`src/rtl/game_pkg.sv`:
```
// Shared definitions for the reaction game: judge states, key count, LFSR taps
// and the default timing constants also used by the display and timer blocks.
package game_pkg;

  typedef enum logic [1:0] {
    WAIT_RELEASE = 2'd0,
    ARMED        = 2'd1,
    PENALTY      = 2'd2,
    DONE         = 2'd3
  } judge_state_e;

  localparam int          KEY_COUNT           = 4;
  localparam logic [7:0]  LFSR_TAPS           = 8'b1011_1000; // l[7]^l[5]^l[4]^l[3]
  localparam int          DEBOUNCE_CYCLES_DEF = 1_000_000;
  localparam int          PENALTY_CYCLES_DEF  = 25_000_000;
  localparam logic [7:0]  LFSR_SEED_DEF       = 8'hA5;

  function automatic logic [7:0] lfsr_step(input logic [7:0] l);
    return {l[6:0], ^(l & LFSR_TAPS)};
  endfunction

endpackage

```
`src/rtl/key_match_judge_if.sv`:
```
// Player-facing signals of the key judge: raw keys and game state in,
// target index and judgement pulses out.
interface key_match_judge_if;
  import game_pkg::*;

  logic [KEY_COUNT-1:0] key_n;
  logic                 game_ended;
  logic [1:0]           target;
  logic                 correct;
  logic                 wrong;
  logic                 locked;

  modport master (output key_n, game_ended, input target, correct, wrong, locked);
  modport slave  (input key_n, game_ended, output target, correct, wrong, locked);

endinterface

```
`src/rtl/key_debouncer.sv`:
```
// One key: two-flop synchronizer, saturating stability counter and accepted
// (pressed = 1) level. idle_o flags a release that has been confirmed stable.
module key_debouncer
  import game_pkg::*;
#(
  parameter int DEBOUNCE_CYCLES = DEBOUNCE_CYCLES_DEF
) (
  input  logic clk,
  input  logic resetn,
  input  logic key_n_i,
  output logic level_o,
  output logic idle_o
);

  localparam int            CW      = (DEBOUNCE_CYCLES > 1) ? $clog2(DEBOUNCE_CYCLES) : 1;
  localparam logic [CW-1:0] CNT_MAX = CW'(DEBOUNCE_CYCLES - 1);

  logic [1:0]    sync_q, sync_d;
  logic          samp_q, samp_d;
  logic          level_q, level_d;
  logic [CW-1:0] cnt_q, cnt_d;
  logic          pressed;

  always_comb begin
    sync_d  = {sync_q[0], key_n_i};
    pressed = ~sync_q[1];
    samp_d  = pressed;
    cnt_d   = cnt_q;
    level_d = level_q;
    if (pressed != samp_q)   cnt_d = '0;
    else if (cnt_q != CNT_MAX) cnt_d = cnt_q + 1'b1;
    // cnt_q == CNT_MAX means samp_q has been seen DEBOUNCE_CYCLES times in a row
    if (cnt_q == CNT_MAX)    level_d = samp_q;
  end

  always_ff @(posedge clk) begin
    if (!resetn) begin
      sync_q  <= 2'b11;
      samp_q  <= 1'b0;
      level_q <= 1'b0;
      cnt_q   <= '0;
    end else begin
      sync_q  <= sync_d;
      samp_q  <= samp_d;
      level_q <= level_d;
      cnt_q   <= cnt_d;
    end
  end

  assign level_o = level_q;
  assign idle_o  = ~level_q & ~samp_q & (cnt_q == CNT_MAX);

endmodule

```
`src/rtl/key_match_judge.sv`:
```
// Debounces the four keys, judges each press against the LFSR target and
// emits registered correct/wrong pulses with a lock-out after a miss.
module key_match_judge
  import game_pkg::*;
#(
  parameter int         DEBOUNCE_CYCLES = DEBOUNCE_CYCLES_DEF,
  parameter int         PENALTY_CYCLES  = PENALTY_CYCLES_DEF,
  parameter logic [7:0] LFSR_SEED       = LFSR_SEED_DEF
) (
  input  logic               clk,
  input  logic               resetn,
  key_match_judge_if.slave   bus
);

  localparam int PW = (PENALTY_CYCLES > 1) ? $clog2(PENALTY_CYCLES) : 1;

  logic [KEY_COUNT-1:0] level, idle, events, tgt_onehot;
  logic [KEY_COUNT-1:0] prev_q, prev_d;
  judge_state_e         state_q, state_d;
  logic [7:0]           lfsr_q, lfsr_d;
  logic [PW-1:0]        pen_q, pen_d;
  logic                 correct_q, correct_d, wrong_q, wrong_d, locked_q, locked_d;
  logic                 match, miss;

  for (genvar k = 0; k < KEY_COUNT; k++) begin : g_deb
    key_debouncer #(.DEBOUNCE_CYCLES(DEBOUNCE_CYCLES)) u_deb (
      .clk     (clk),
      .resetn  (resetn),
      .key_n_i (bus.key_n[k]),
      .level_o (level[k]),
      .idle_o  (idle[k])
    );
  end

  assign events     = level & ~prev_q;
  assign tgt_onehot = KEY_COUNT'(1) << lfsr_q[1:0];
  assign match      = (events == tgt_onehot);
  assign miss       = (events != '0) && !match;

  always_comb begin
    state_d   = state_q;
    lfsr_d    = lfsr_q;
    pen_d     = pen_q;
    prev_d    = level;
    correct_d = 1'b0;
    wrong_d   = 1'b0;
    locked_d  = locked_q;
    if (bus.game_ended) begin
      state_d  = DONE;
      locked_d = 1'b1;
    end else begin
      unique case (state_q)
        // Arm only on a confirmed release so a key held through reset never scores
        WAIT_RELEASE: if (&idle) state_d = ARMED;
        ARMED: begin
          // A press right behind a hit is dropped to keep pulses non-adjacent
          if (!correct_q) begin
            if (match) begin
              correct_d = 1'b1;
              lfsr_d    = lfsr_step(lfsr_q);
            end else if (miss) begin
              wrong_d  = 1'b1;
              locked_d = 1'b1;
              pen_d    = PW'(PENALTY_CYCLES - 1);
              state_d  = PENALTY;
            end
          end
        end
        PENALTY: begin
          if (pen_q == '0) begin
            locked_d = 1'b0;
            state_d  = WAIT_RELEASE;
          end else begin
            pen_d = pen_q - 1'b1;
          end
        end
        DONE: locked_d = 1'b1;
        default: state_d = WAIT_RELEASE;
      endcase
    end
  end

  always_ff @(posedge clk) begin
    if (!resetn) begin
      state_q   <= WAIT_RELEASE;
      lfsr_q    <= LFSR_SEED;
      pen_q     <= '0;
      prev_q    <= '0;
      correct_q <= 1'b0;
      wrong_q   <= 1'b0;
      locked_q  <= 1'b0;
    end else begin
      state_q   <= state_d;
      lfsr_q    <= lfsr_d;
      pen_q     <= pen_d;
      prev_q    <= prev_d;
      correct_q <= correct_d;
      wrong_q   <= wrong_d;
      locked_q  <= locked_d;
    end
  end

  assign bus.target  = lfsr_q[1:0];
  assign bus.correct = correct_q;
  assign bus.wrong   = wrong_q;
  assign bus.locked  = locked_q;

endmodule

```
`src/flat_wrapper.sv`:
```
// flat-port wrapper written by rule: the top's interface ports become plain ports
module key_match_judge_flat import game_pkg::*;
#(
  parameter int         DEBOUNCE_CYCLES = DEBOUNCE_CYCLES_DEF,
  parameter int         PENALTY_CYCLES  = PENALTY_CYCLES_DEF,
  parameter logic [7:0] LFSR_SEED       = LFSR_SEED_DEF
)
  (clk, resetn, bus_key_n, bus_game_ended, bus_target, bus_correct, bus_wrong, bus_locked);
  key_match_judge_if bus_i ();
  input  logic clk;
  input  logic resetn;
  input wire logic [$bits(bus_i.key_n)-1:0] bus_key_n;
  input wire logic [$bits(bus_i.game_ended)-1:0] bus_game_ended;
  output wire logic [$bits(bus_i.target)-1:0] bus_target;
  output wire logic [$bits(bus_i.correct)-1:0] bus_correct;
  output wire logic [$bits(bus_i.wrong)-1:0] bus_wrong;
  output wire logic [$bits(bus_i.locked)-1:0] bus_locked;
  assign bus_i.key_n = bus_key_n;
  assign bus_i.game_ended = bus_game_ended;
  assign bus_target = bus_i.target;
  assign bus_correct = bus_i.correct;
  assign bus_wrong = bus_i.wrong;
  assign bus_locked = bus_i.locked;
  key_match_judge #(.DEBOUNCE_CYCLES(DEBOUNCE_CYCLES), .PENALTY_CYCLES(PENALTY_CYCLES), .LFSR_SEED(LFSR_SEED)) u_core (.clk(clk), .resetn(resetn), .bus(bus_i));
endmodule
```
`config.mk`:
```
export PLATFORM = ihp-sg13g2
export DESIGN_NAME = key_match_judge_flat
export DESIGN_NICKNAME = d
export VERILOG_FILES = /design/src/rtl/game_pkg.sv /design/src/rtl/key_match_judge_if.sv /design/src/rtl/key_debouncer.sv /design/src/rtl/key_match_judge.sv /design/src/flat_wrapper.sv
export SDC_FILE = /design/constraint.sdc
export NUM_CORES = 1
export LEC_CHECK = 0
export BUFFER_PORTS_ARGS = -buffer_cell sg13g2_buf_1
export CAP_MARGIN = 20
export CORE_UTILIZATION = 56
export CTS_CLUSTER_SIZE = 7
export DETAILED_ROUTE_END_ITERATION = 7
export PLACE_DENSITY = 0.77
export RECOVER_POWER = 50
export SLEW_MARGIN = 25
export SYNTH_ARGS = -nofsm -noshare
export SYNTH_HDL_FRONTEND = slang
export SYNTH_SLANG_ARGS = --single-unit
```
`constraint.sdc`:
```
create_clock -name clk -period 1.46 [get_ports clk]
set_clock_uncertainty 0.1 [all_clocks]
set_input_delay 0.365 -clock clk [delete_from_list [all_inputs] [get_ports clk]]
set_output_delay 0.365 -clock clk [all_outputs]
set_load 0.02 [all_outputs]
```
==> out/qor.yml, run 1 <==
detailed_routing:
  wl_um: 21200
  post_drt_wl_per_cell_um: 20.5
  vias_per_cell: 5.62
  drt_iter0_markers: 392
  vias: 5808
  drcViolationCount: 0
  ant_nets: 0
  first_pass_iters: 4
global_route:
  gr-total-overflow: 0
  grt_max_degree: 17
  antenna_found_initial: 0
  first_global_vias: 5764
  track_usage: 0.0840
  grt_first_pass_wirelength_um: 34800
timing:
  drv_slew: 0
  maxClockFrequency_ghz: 0.700
  hold_viol_final: 0
  tns_ps: 0
  grt_setup_unrepaired: "yes"
  worst_pin_slew_ps: 231
  slew-limit-headroom: 0.908
  setup_viol: 0
  drv_fanout: 1
  period_share: 0.979
  post-route-min-period_ps: 1430
yosys:
  synth-main-ff-cell: "dfrbpq_1"
  ys_ff_latch: 138
  ys_types: 33
  seq_area_frac_synth: 0.526
  syn_inst: 758
  synth_area_per_cell_um2: 16.9
  synthesis.area_um2: 12800
  yosys_warnings: 1
clock_tree:
  cts.sinks: 138
  cts_tree: "done"
  htreeDepth: 5
  root_buffer: "buf_8"
  max-clock-path-buffers: 3
  ctsHoldBuffers: 0
  path_clk_slew_ps: 20
  insertion_delay_ps: 370
  cts_buffers: 49
placement:
  gp_congestion: 0.480
  postPlaceCellArea_um2: 14200
  dp.final_hpwl_um: 14800
  port_buffers: 11
floorplanning:
  taps: 0
  start_util: 0.576
  core_um2: 22300
  fp-row-count: 39
  die_w_um: 186
  die_y_um: 186
  io_pins: 12
  die-area_um2: 34800
power_and_ir_drop:
  ir_drop_mv: 5.98
  power_leakage_nw: 493
  power-per-cell-area_nw_per_um2: 677
  total_power_mw: 10.9
job:
  max_cap_viol_count: 0
finish:
  final_area_um2: 16100
  layout_commonest_cell: "tiehi"
  final_cell_mix: "tiehi (138), dfrbpq_1 (134), buf_1 (108), nor2_1 (102), nand2_1 (52)"
  syn_to_final_growth_pct: 25.0
  finalNetCount: 1033
  final_core_util: 0.721
  antenna_cells: 0
  n_fill_cell: 976
  drive_above_1_share: 0.0938
min_path:
  min_to: "u_core.g_deb[0].u_deb.sync_q[0]"
  hp-class: "input port to flip-flop"
  hp-start: "bus_key_n[0]"
  min_path_cells: 2
setup_path:
  setup.worst_path.class: "flip-flop to flip-flop"
  worstReg2RegEnd: "u_core.pen_q[20]"
  worstSetupStartpointType: "flip-flop"
  reg2reg_from: "u_core.pen_q[0]"
  crit_required_ps: 1600
  arrival_ps: 1570
  cp-end-kind: "flip-flop"
  rrSetupSlack_ps: 30
  r2r_cells: 7
  crit_fanout: 5
outcome:
  status: "finished with violations"
  violations: "fanout limit"
## what timing repair did
item | 4_1_cts | 5_1_grt
endpoints found under the setup margin | 8 | 53
setup buffers | 3 | 25
gates resized for setup | 3 | 26
pin swaps | 1 | 17
## state kept, by name, summed over array words and instances (netlist names)
| name | flops |
|---|---|
| u_core.g_deb.u_deb.cnt_q | 80 |
| u_core.pen_q | 25 |
| u_core.g_deb.u_deb.sync_q | 8 |
| u_core.lfsr_q | 8 |
| u_core.g_deb.u_deb.level_o | 4 |
| u_core.g_deb.u_deb.samp_q | 4 |
| u_core.prev_q | 4 |
| u_core.state_q | 2 |
| u_core.bus.correct | 1 |
| u_core.bus.locked | 1 |
| u_core.bus.wrong | 1 |
## final cells by class
class                   instances  area (um2)  area share
clock buffers                  49        1500      0.0936
clock inverters                10        54.4     0.00339
inverters                      32         174      0.0108
multi-input cells             548        5660       0.352
flip-flops and latches        138        6770       0.421
tie cells                     138        1000      0.0623
repair buffers                119         904      0.0562
## synthesized netlist by cell type (3+ instances only)
cell type / count / area, um2
or3_1: 6 / 76.2
inv_1: 32 / 174
mux2_1: 7 / 127
or2_1: 11 / 99.8
nor4_1: 25 / 272
buf_8: 4 / 94.3
a21o_1: 3 / 38.1
o21ai_1: 33 / 299
and3_1: 8 / 102
nor3_2: 7 / 114
nand2b_1: 30 / 272
buf_1: 29 / 210
buf_2: 4 / 36.3
nor3_1: 31 / 281
nand3_1: 28 / 254
a221oi_1: 6 / 87.1
a21oi_1: 34 / 308
xor2_1: 43 / 624
nor2b_1: 15 / 136
nor2_2: 4 / 43.5
nand4_1: 25 / 272
nand3b_1: 6 / 76.2
nor4_2: 3 / 65.3
and2_1: 23 / 209
nor2_1: 102 / 740
and4_1: 12 / 174
xnor2_1: 30 / 435
dfrbpq_1: 138 / 6760
nand2_1: 52 / 377
## worst max-delay path by stage
stage               slack (ps)  depth (start not counted)                           from                to
finish                      30                          7                u_core.pen_q[0]  u_core.pen_q[20]
global route               -60                          7                u_core.pen_q[0]  u_core.pen_q[24]
CTS                          6                          7  u_core.g_deb[0].u_deb.level_o  u_core.lfsr_q[3]
detailed placement         -20                          7                 bus_game_ended  u_core.pen_q[15]
global placement            30                          7                 bus_game_ended  u_core.pen_q[23]
floorplan                   70                          9                u_core.pen_q[3]  u_core.pen_q[15]
## kinds of logic (layout without fill, tap and decap cells)
| group | Yosys count | after routing | share of synthesized area |
|---|---|---|---|
| xor+xnor | 73 | 73 | 0.0825 |
| simple gates | 392 | 392 | 0.281 |
| buf+inv | 71 | 210 | 0.0424 |
| other cells | 1 | 138 | 0.000565 |
| flops | 138 | 138 | 0.526 |
| compound gates | 76 | 76 | 0.0571 |
| mux | 7 | 7 | 0.00989 |
## worst max-delay path: stages, from the launching register on
cell,delay [ps]
dfrbpq_1,220
nor3_2,210
and2_1,170
and3_1,140
nor2_2,70
nor2_2,180
buf_2,140
a221oi_1,70
## metal layers
| metal | vias to the layer above | wire length [um] | track usage | share of wire |
|---|---|---|---|---|
| Metal5 | - | 0 | 0 | 0 |
| Metal4 | 0 | 748 | 0.00129 | 0.035 |
| Metal3 | 153 | 8340 | 0.119 | 0.39 |
| Metal2 | 2557 | 12100 | 0.228 | 0.57 |
| Metal1 | 3098 | - | - | - |
## where the power goes
part	switching, mW	total, mW	internal [mW]
clock	1.35	4.62	3.26
sequential	0.0665	5.30	5.23
combinational	0.611	0.967	0.356
## through the flow
| step | hold WS (ps) | instances | setup slack, ps |
|---|---|---|---|
| floorplan | 142 | 895 | 65.7 |
| global placement | 151 | 948 | 33.1 |
| CTS | 31.4 | 1010 | 6.15 |
| detailed placement | 150 | 948 | -16.2 |
| global route | 38.4 | 1034 | -60.4 |
| finish | 51.4 | 1034 | 30.5 |
No activity file was read; power rests on OpenSTA's default activity.
==> run 2: changes to the inputs <==
--- a/config.mk
+++ b/config.mk
@@ -7,7 +7,9 @@
 export LEC_CHECK = 0
 export BUFFER_PORTS_ARGS = -buffer_cell sg13g2_buf_1
 export CAP_MARGIN = 20
-export CORE_UTILIZATION = 56
+export CELL_PAD_IN_SITES_DETAIL_PLACEMENT = 1
+export CELL_PAD_IN_SITES_GLOBAL_PLACEMENT = 1
+export CORE_UTILIZATION = 46
 export CTS_CLUSTER_SIZE = 7
 export DETAILED_ROUTE_END_ITERATION = 7
 export PLACE_DENSITY = 0.77
==> out/qor.yml, run 2 (synthesized netlist as in run 1, its figures left out) <==
outcome:
  status: "finished with violations"
  violations: "fanout limit, setup timing"
job:
  max_cap_viol_count: 0
clock_tree:
  cts_buffers: 49
  cts_tree: "done"
  root_buffer: "buf_8"
  max-clock-path-buffers: 3
  cts.sinks: 138
  path_clk_slew_ps: 30
  ctsHoldBuffers: 0
  insertion_delay_ps: 370
  htreeDepth: 5
detailed_routing:
  route.metal4.wl_um: 462
  post_drt_wl_per_cell_um: 22.3
  ant_nets: 0
  metal2_length_um: 13700
  first_pass_iters: 4
  drcViolationCount: 0
  drt_iter0_markers: 236
  vias: 5765
  dr_wl_metal3_um: 8910
  vias_per_cell: 5.55
  wl_um: 23100
placement:
  gp_congestion: 0.474
  dp.final_hpwl_um: 16700
  pre_cts_ws_ps: -73.4
  postPlaceCellArea_um2: 14300
  dp_cells: 955
  port_buffers: 11
finish:
  antenna_cells: 0
  top_register: "u_core.g_deb.u_deb.cnt_q"
  layout_commonest_cell: "tiehi"
  final_cells: 1038
  final_cell_mix: "tiehi (138), dfrbpq_1 (130), buf_1 (103), nor2_1 (101), nand2_1 (51)"
  finalNetCount: 1037
  syn_to_final_growth_pct: 26.0
  drive_above_1_share: 0.109
  final_core_util: 0.598
  top_regs: "u_core.g_deb.u_deb.cnt_q x80, u_core.pen_q x25"
  largest_reg_flops: 80
  n_fill_cell: 1802
  final_area_um2: 16200
setup_path:
  crit_required_ps: 1600
  rrSetupSlack_ps: -5
  worstSetupStartpointType: "flip-flop"
  setup.worst_path.class: "flip-flop to flip-flop"
  arrival_ps: 1600
  cp-end-kind: "flip-flop"
  crit_fanout: 5
global_route:
  track_usage: 0.0772
  grt_max_degree: 17
  antenna_found_initial: 0
  first_global_vias: 6120
  gr-total-overflow: 0
  grt_first_pass_wirelength_um: 38300
timing:
  drv_slew: 0
  slew-limit-headroom: 0.900
  tns_ps: -10.2
  setup_viol: 2
  period_share: 1.00
  hold_ws_ps: 54.4
  post-route-min-period_ps: 1470
  worst_pin_slew_ps: 251
  hold_viol_final: 0
  grt_setup_unrepaired: "yes"
  maxClockFrequency_ghz: 0.682
  layout_setup_ws_ps: -5.50
  drv_fanout: 1
floorplanning:
  die_y_um: 202
  core_um2: 27100
  die_w_um: 202
  fp-row-count: 43
  start_util: 0.475
  taps: 0
  die-area_um2: 40900
  io_pins: 12
power_and_ir_drop:
  power_leakage_nw: 656
  total_power_mw: 11.1
  power-per-cell-area_nw_per_um2: 684
  ir_drop_mv: 9.34
min_path:
  hp-class: "input port to flip-flop"
## run 2: cell count changes in the layout (fill, tap and decap cells not counted), sizes merged
cell	before	now
buf	168	172
## run 2: final timing paths
| kind | start | depth (start not counted) | endpoint |
|---|---|---|---|
| setup reg to reg | u_core.pen_q[0] | 9 | u_core.pen_q[23] |
| setup / recovery | u_core.pen_q[0] | 9 | u_core.pen_q[23] |
| hold reg to reg | u_core.g_deb[0].u_deb.sync_q[0] | 1 | u_core.g_deb[0].u_deb.sync_q[1] |
| hold / removal | bus_key_n[2] | 2 | u_core.g_deb[2].u_deb.sync_q[0] |
## run 2: where the power goes
part / total [mW] / switching [mW] / internal (mW)
Combinational: 1.15 / 0.672 / 0.476
Clock: 4.64 / 1.37 / 3.26
Sequential: 5.30 / 0.0631 / 5.23
## run 2: what timing repair did
action                                  4_1_cts  5_1_grt
endpoints found under the setup margin        9       50
cloned                                        0        0
pin swaps                                     3       21
gates resized for setup                       9       34
setup buffers                                 1       23
## run 2: cell type report
class | instances | area [um2] | share of cell area
clock inverters | 10 | 54.4 | 0.00336
flip-flops and latches | 138 | 6770 | 0.418
multi-input cells | 548 | 5670 | 0.350
repair buffers | 123 | 1010 | 0.0625
clock buffers | 49 | 1500 | 0.0929
tie cells | 138 | 1000 | 0.0618
inverters | 32 | 174 | 0.0108
## run 2: layer usage
layer,vias to the layer above,share of wire,GRT usage
Metal4,0,0.020,0.00162
Metal5,-,0,0
Metal2,2601,0.59,0.211
Metal3,67,0.39,0.108
Metal1,3097,-,-
## run 2: critical path, cell delays in order, from the launching register on
cell	delay (ps)
dfrbpq_2	200
nor3_2	230
and2_2	190
buf_8	80
nand3_1	120
buf_1	110
nand2_2	70
buf_8	90
or2_1	70
a221oi_1	70
==> run 3: changes to the inputs <==
--- a/config.mk
+++ b/config.mk
@@ -14,6 +14,7 @@
 export DETAILED_ROUTE_END_ITERATION = 7
 export PLACE_DENSITY = 0.77
 export RECOVER_POWER = 50
+export SETUP_SLACK_MARGIN = 0.5
 export SLEW_MARGIN = 25
 export SYNTH_ARGS = -nofsm -noshare
 export SYNTH_HDL_FRONTEND = slang
==> out/qor.yml, run 3 (synthesized netlist as in run 1, its figures left out) <==
outcome:
  status: "finished with violations"
  violations: "fanout limit, setup timing"
floorplanning:
  core_um2: 27100
  io_pins: 12
  taps: 0
  die_w_um: 202
  die_y_um: 202
  die-area_um2: 40900
  fp-row-count: 43
  start_util: 0.475
setup_path:
  arrival_ps: 1650
  r2r_cells: 11
  reg2reg_from: "u_core.pen_q[23]"
  worstSetupStartpointType: "flip-flop"
  crit_fanout: 3
  setup.worst_path.class: "flip-flop to flip-flop"
  cp-end-kind: "flip-flop"
  rrSetupSlack_ps: -40
  worstReg2RegEnd: "u_core.pen_q[17]"
  crit_required_ps: 1610
timing:
  drv_fanout: 1
  period_share: 1.03
  setup_viol: 12
  grt_setup_unrepaired: "yes"
  drv_slew: 0
  slew-limit-headroom: 0.901
  maxClockFrequency_ghz: 0.665
  hold_ws_ps: 52.8
  post-route-min-period_ps: 1500
  tns_ps: -214
  layout_setup_ws_ps: -44.4
  worst_pin_slew_ps: 249
  hold_viol_final: 0
clock_tree:
  cts.sinks: 138
  root_buffer: "buf_8"
  cts_buffers: 49
  max-clock-path-buffers: 3
  cts_tree: "done"
  path_clk_slew_ps: 30
  htreeDepth: 5
  insertion_delay_ps: 380
global_route:
  gr-total-overflow: 0
  antenna_found_initial: 0
  track_usage: 0.0921
  first_global_vias: 6878
  grt_max_degree: 17
  grt_first_pass_wirelength_um: 44900
finish:
  multi_input_area_um2: 6240
  drive_above_1_share: 0.282
  final_cells: 1197
  layout_commonest_cell: "buf_1"
  final_core_util: 0.687
  regArea_um2: 6850
  syn_to_final_growth_pct: 44.8
  largest_reg_flops: 80
  final_cell_mix: "buf_1 (194), tiehi (138), dfrbpq_1 (86), nor2_1 (85), buf_8 (63)"
  n_fill_cell: 1701
  finalNetCount: 1195
  top_regs: "u_core.g_deb.u_deb.cnt_q x80, u_core.pen_q x25"
  antenna_cells: 0
  top_register: "u_core.g_deb.u_deb.cnt_q"
detailed_routing:
  post_drt_wl_per_cell_um: 30.2
  drt_iter0_markers: 533
  vias_per_cell: 6.19
  first_pass_iters: 5
  vias: 7405
  ant_nets: 0
  wl_um: 36100
  drcViolationCount: 0
min_path:
  min_path_cells: 2
  hp-start: "bus_key_n[1]"
  min_to: "u_core.g_deb[1].u_deb.sync_q[0]"
  hp-class: "input port to flip-flop"
power_and_ir_drop:
  power_leakage_nw: 521
  total_power_mw: 11.6
  power-per-cell-area_nw_per_um2: 622
  ir_drop_mv: 15.0
placement:
  port_buffers: 11
  dp_cells: 947
  gp_congestion: 0.460
  dp.final_hpwl_um: 16200
job:
  max_cap_viol_count: 0
-- run 3: through the flow --
| stage | cell area (um2) | setup slack (ps) |
|---|---|---|
| finish | 18600 | -44.4 |
| detailed placement | 14500 | -69.1 |
| floorplan | 14200 | 100 |
| CTS | 17700 | 97.2 |
| global placement | 14500 | -48.1 |
| global route | 18600 | -102 |
-- run 3: area by class of cell --
class,instances,share of cell area
clock buffer,50,0.0813
clock inverter,10,0.00293
inverter,32,0.0102
multi-input combinational,548,0.335
sequential,138,0.369
tie,138,0.0538
timing repair buffer,281,0.148
-- run 3: layer usage --
layer   GRT usage  routed length (um)  vias to the layer above
Metal4    0.00184                2390                        6
Metal3      0.120               12200                      347
Metal2      0.263               21400                     3633
Metal1          -                   -                     3419
Metal5          0                  19                        -
-- run 3: how the worst max path moves through the flow --
stage / start / cells after the start / to
global route: u_core.pen_q[24] / 11 / u_core.pen_q[17]
global placement: bus_game_ended / 7 / u_core.pen_q[15]
CTS: u_core.pen_q[16] / 7 / u_core.pen_q[7]
floorplan: u_core.pen_q[1] / 10 / u_core.pen_q[15]
finish: u_core.pen_q[23] / 11 / u_core.pen_q[17]
detailed placement: bus_game_ended / 8 / u_core.pen_q[11]
-- run 3: worst max-delay path: stages (launching register included) --
cell and delay (ps):
dfrbpq_1 180, or4_1 250, nor3_2 170, buf_1 120
buf_1 80, buf_1 70, buf_1 70, buf_2 80
nor2_2 40, and4_1 100, a21oi_2 60, o21ai_1 60
-- run 3: power by group --
group	total, mW	switching [mW]	internal (mW)
Combinational	1.46	0.852	0.608
Sequential	5.31	0.0667	5.24
Clock	4.79	1.51	3.28
-- run 3: what timing repair did --
item,4_1_cts,5_1_grt
setup buffers,126,64
pin swaps,89,80
gates resized for setup,135,96
hold buffers,0,0
setup endpoints to repair,127,127
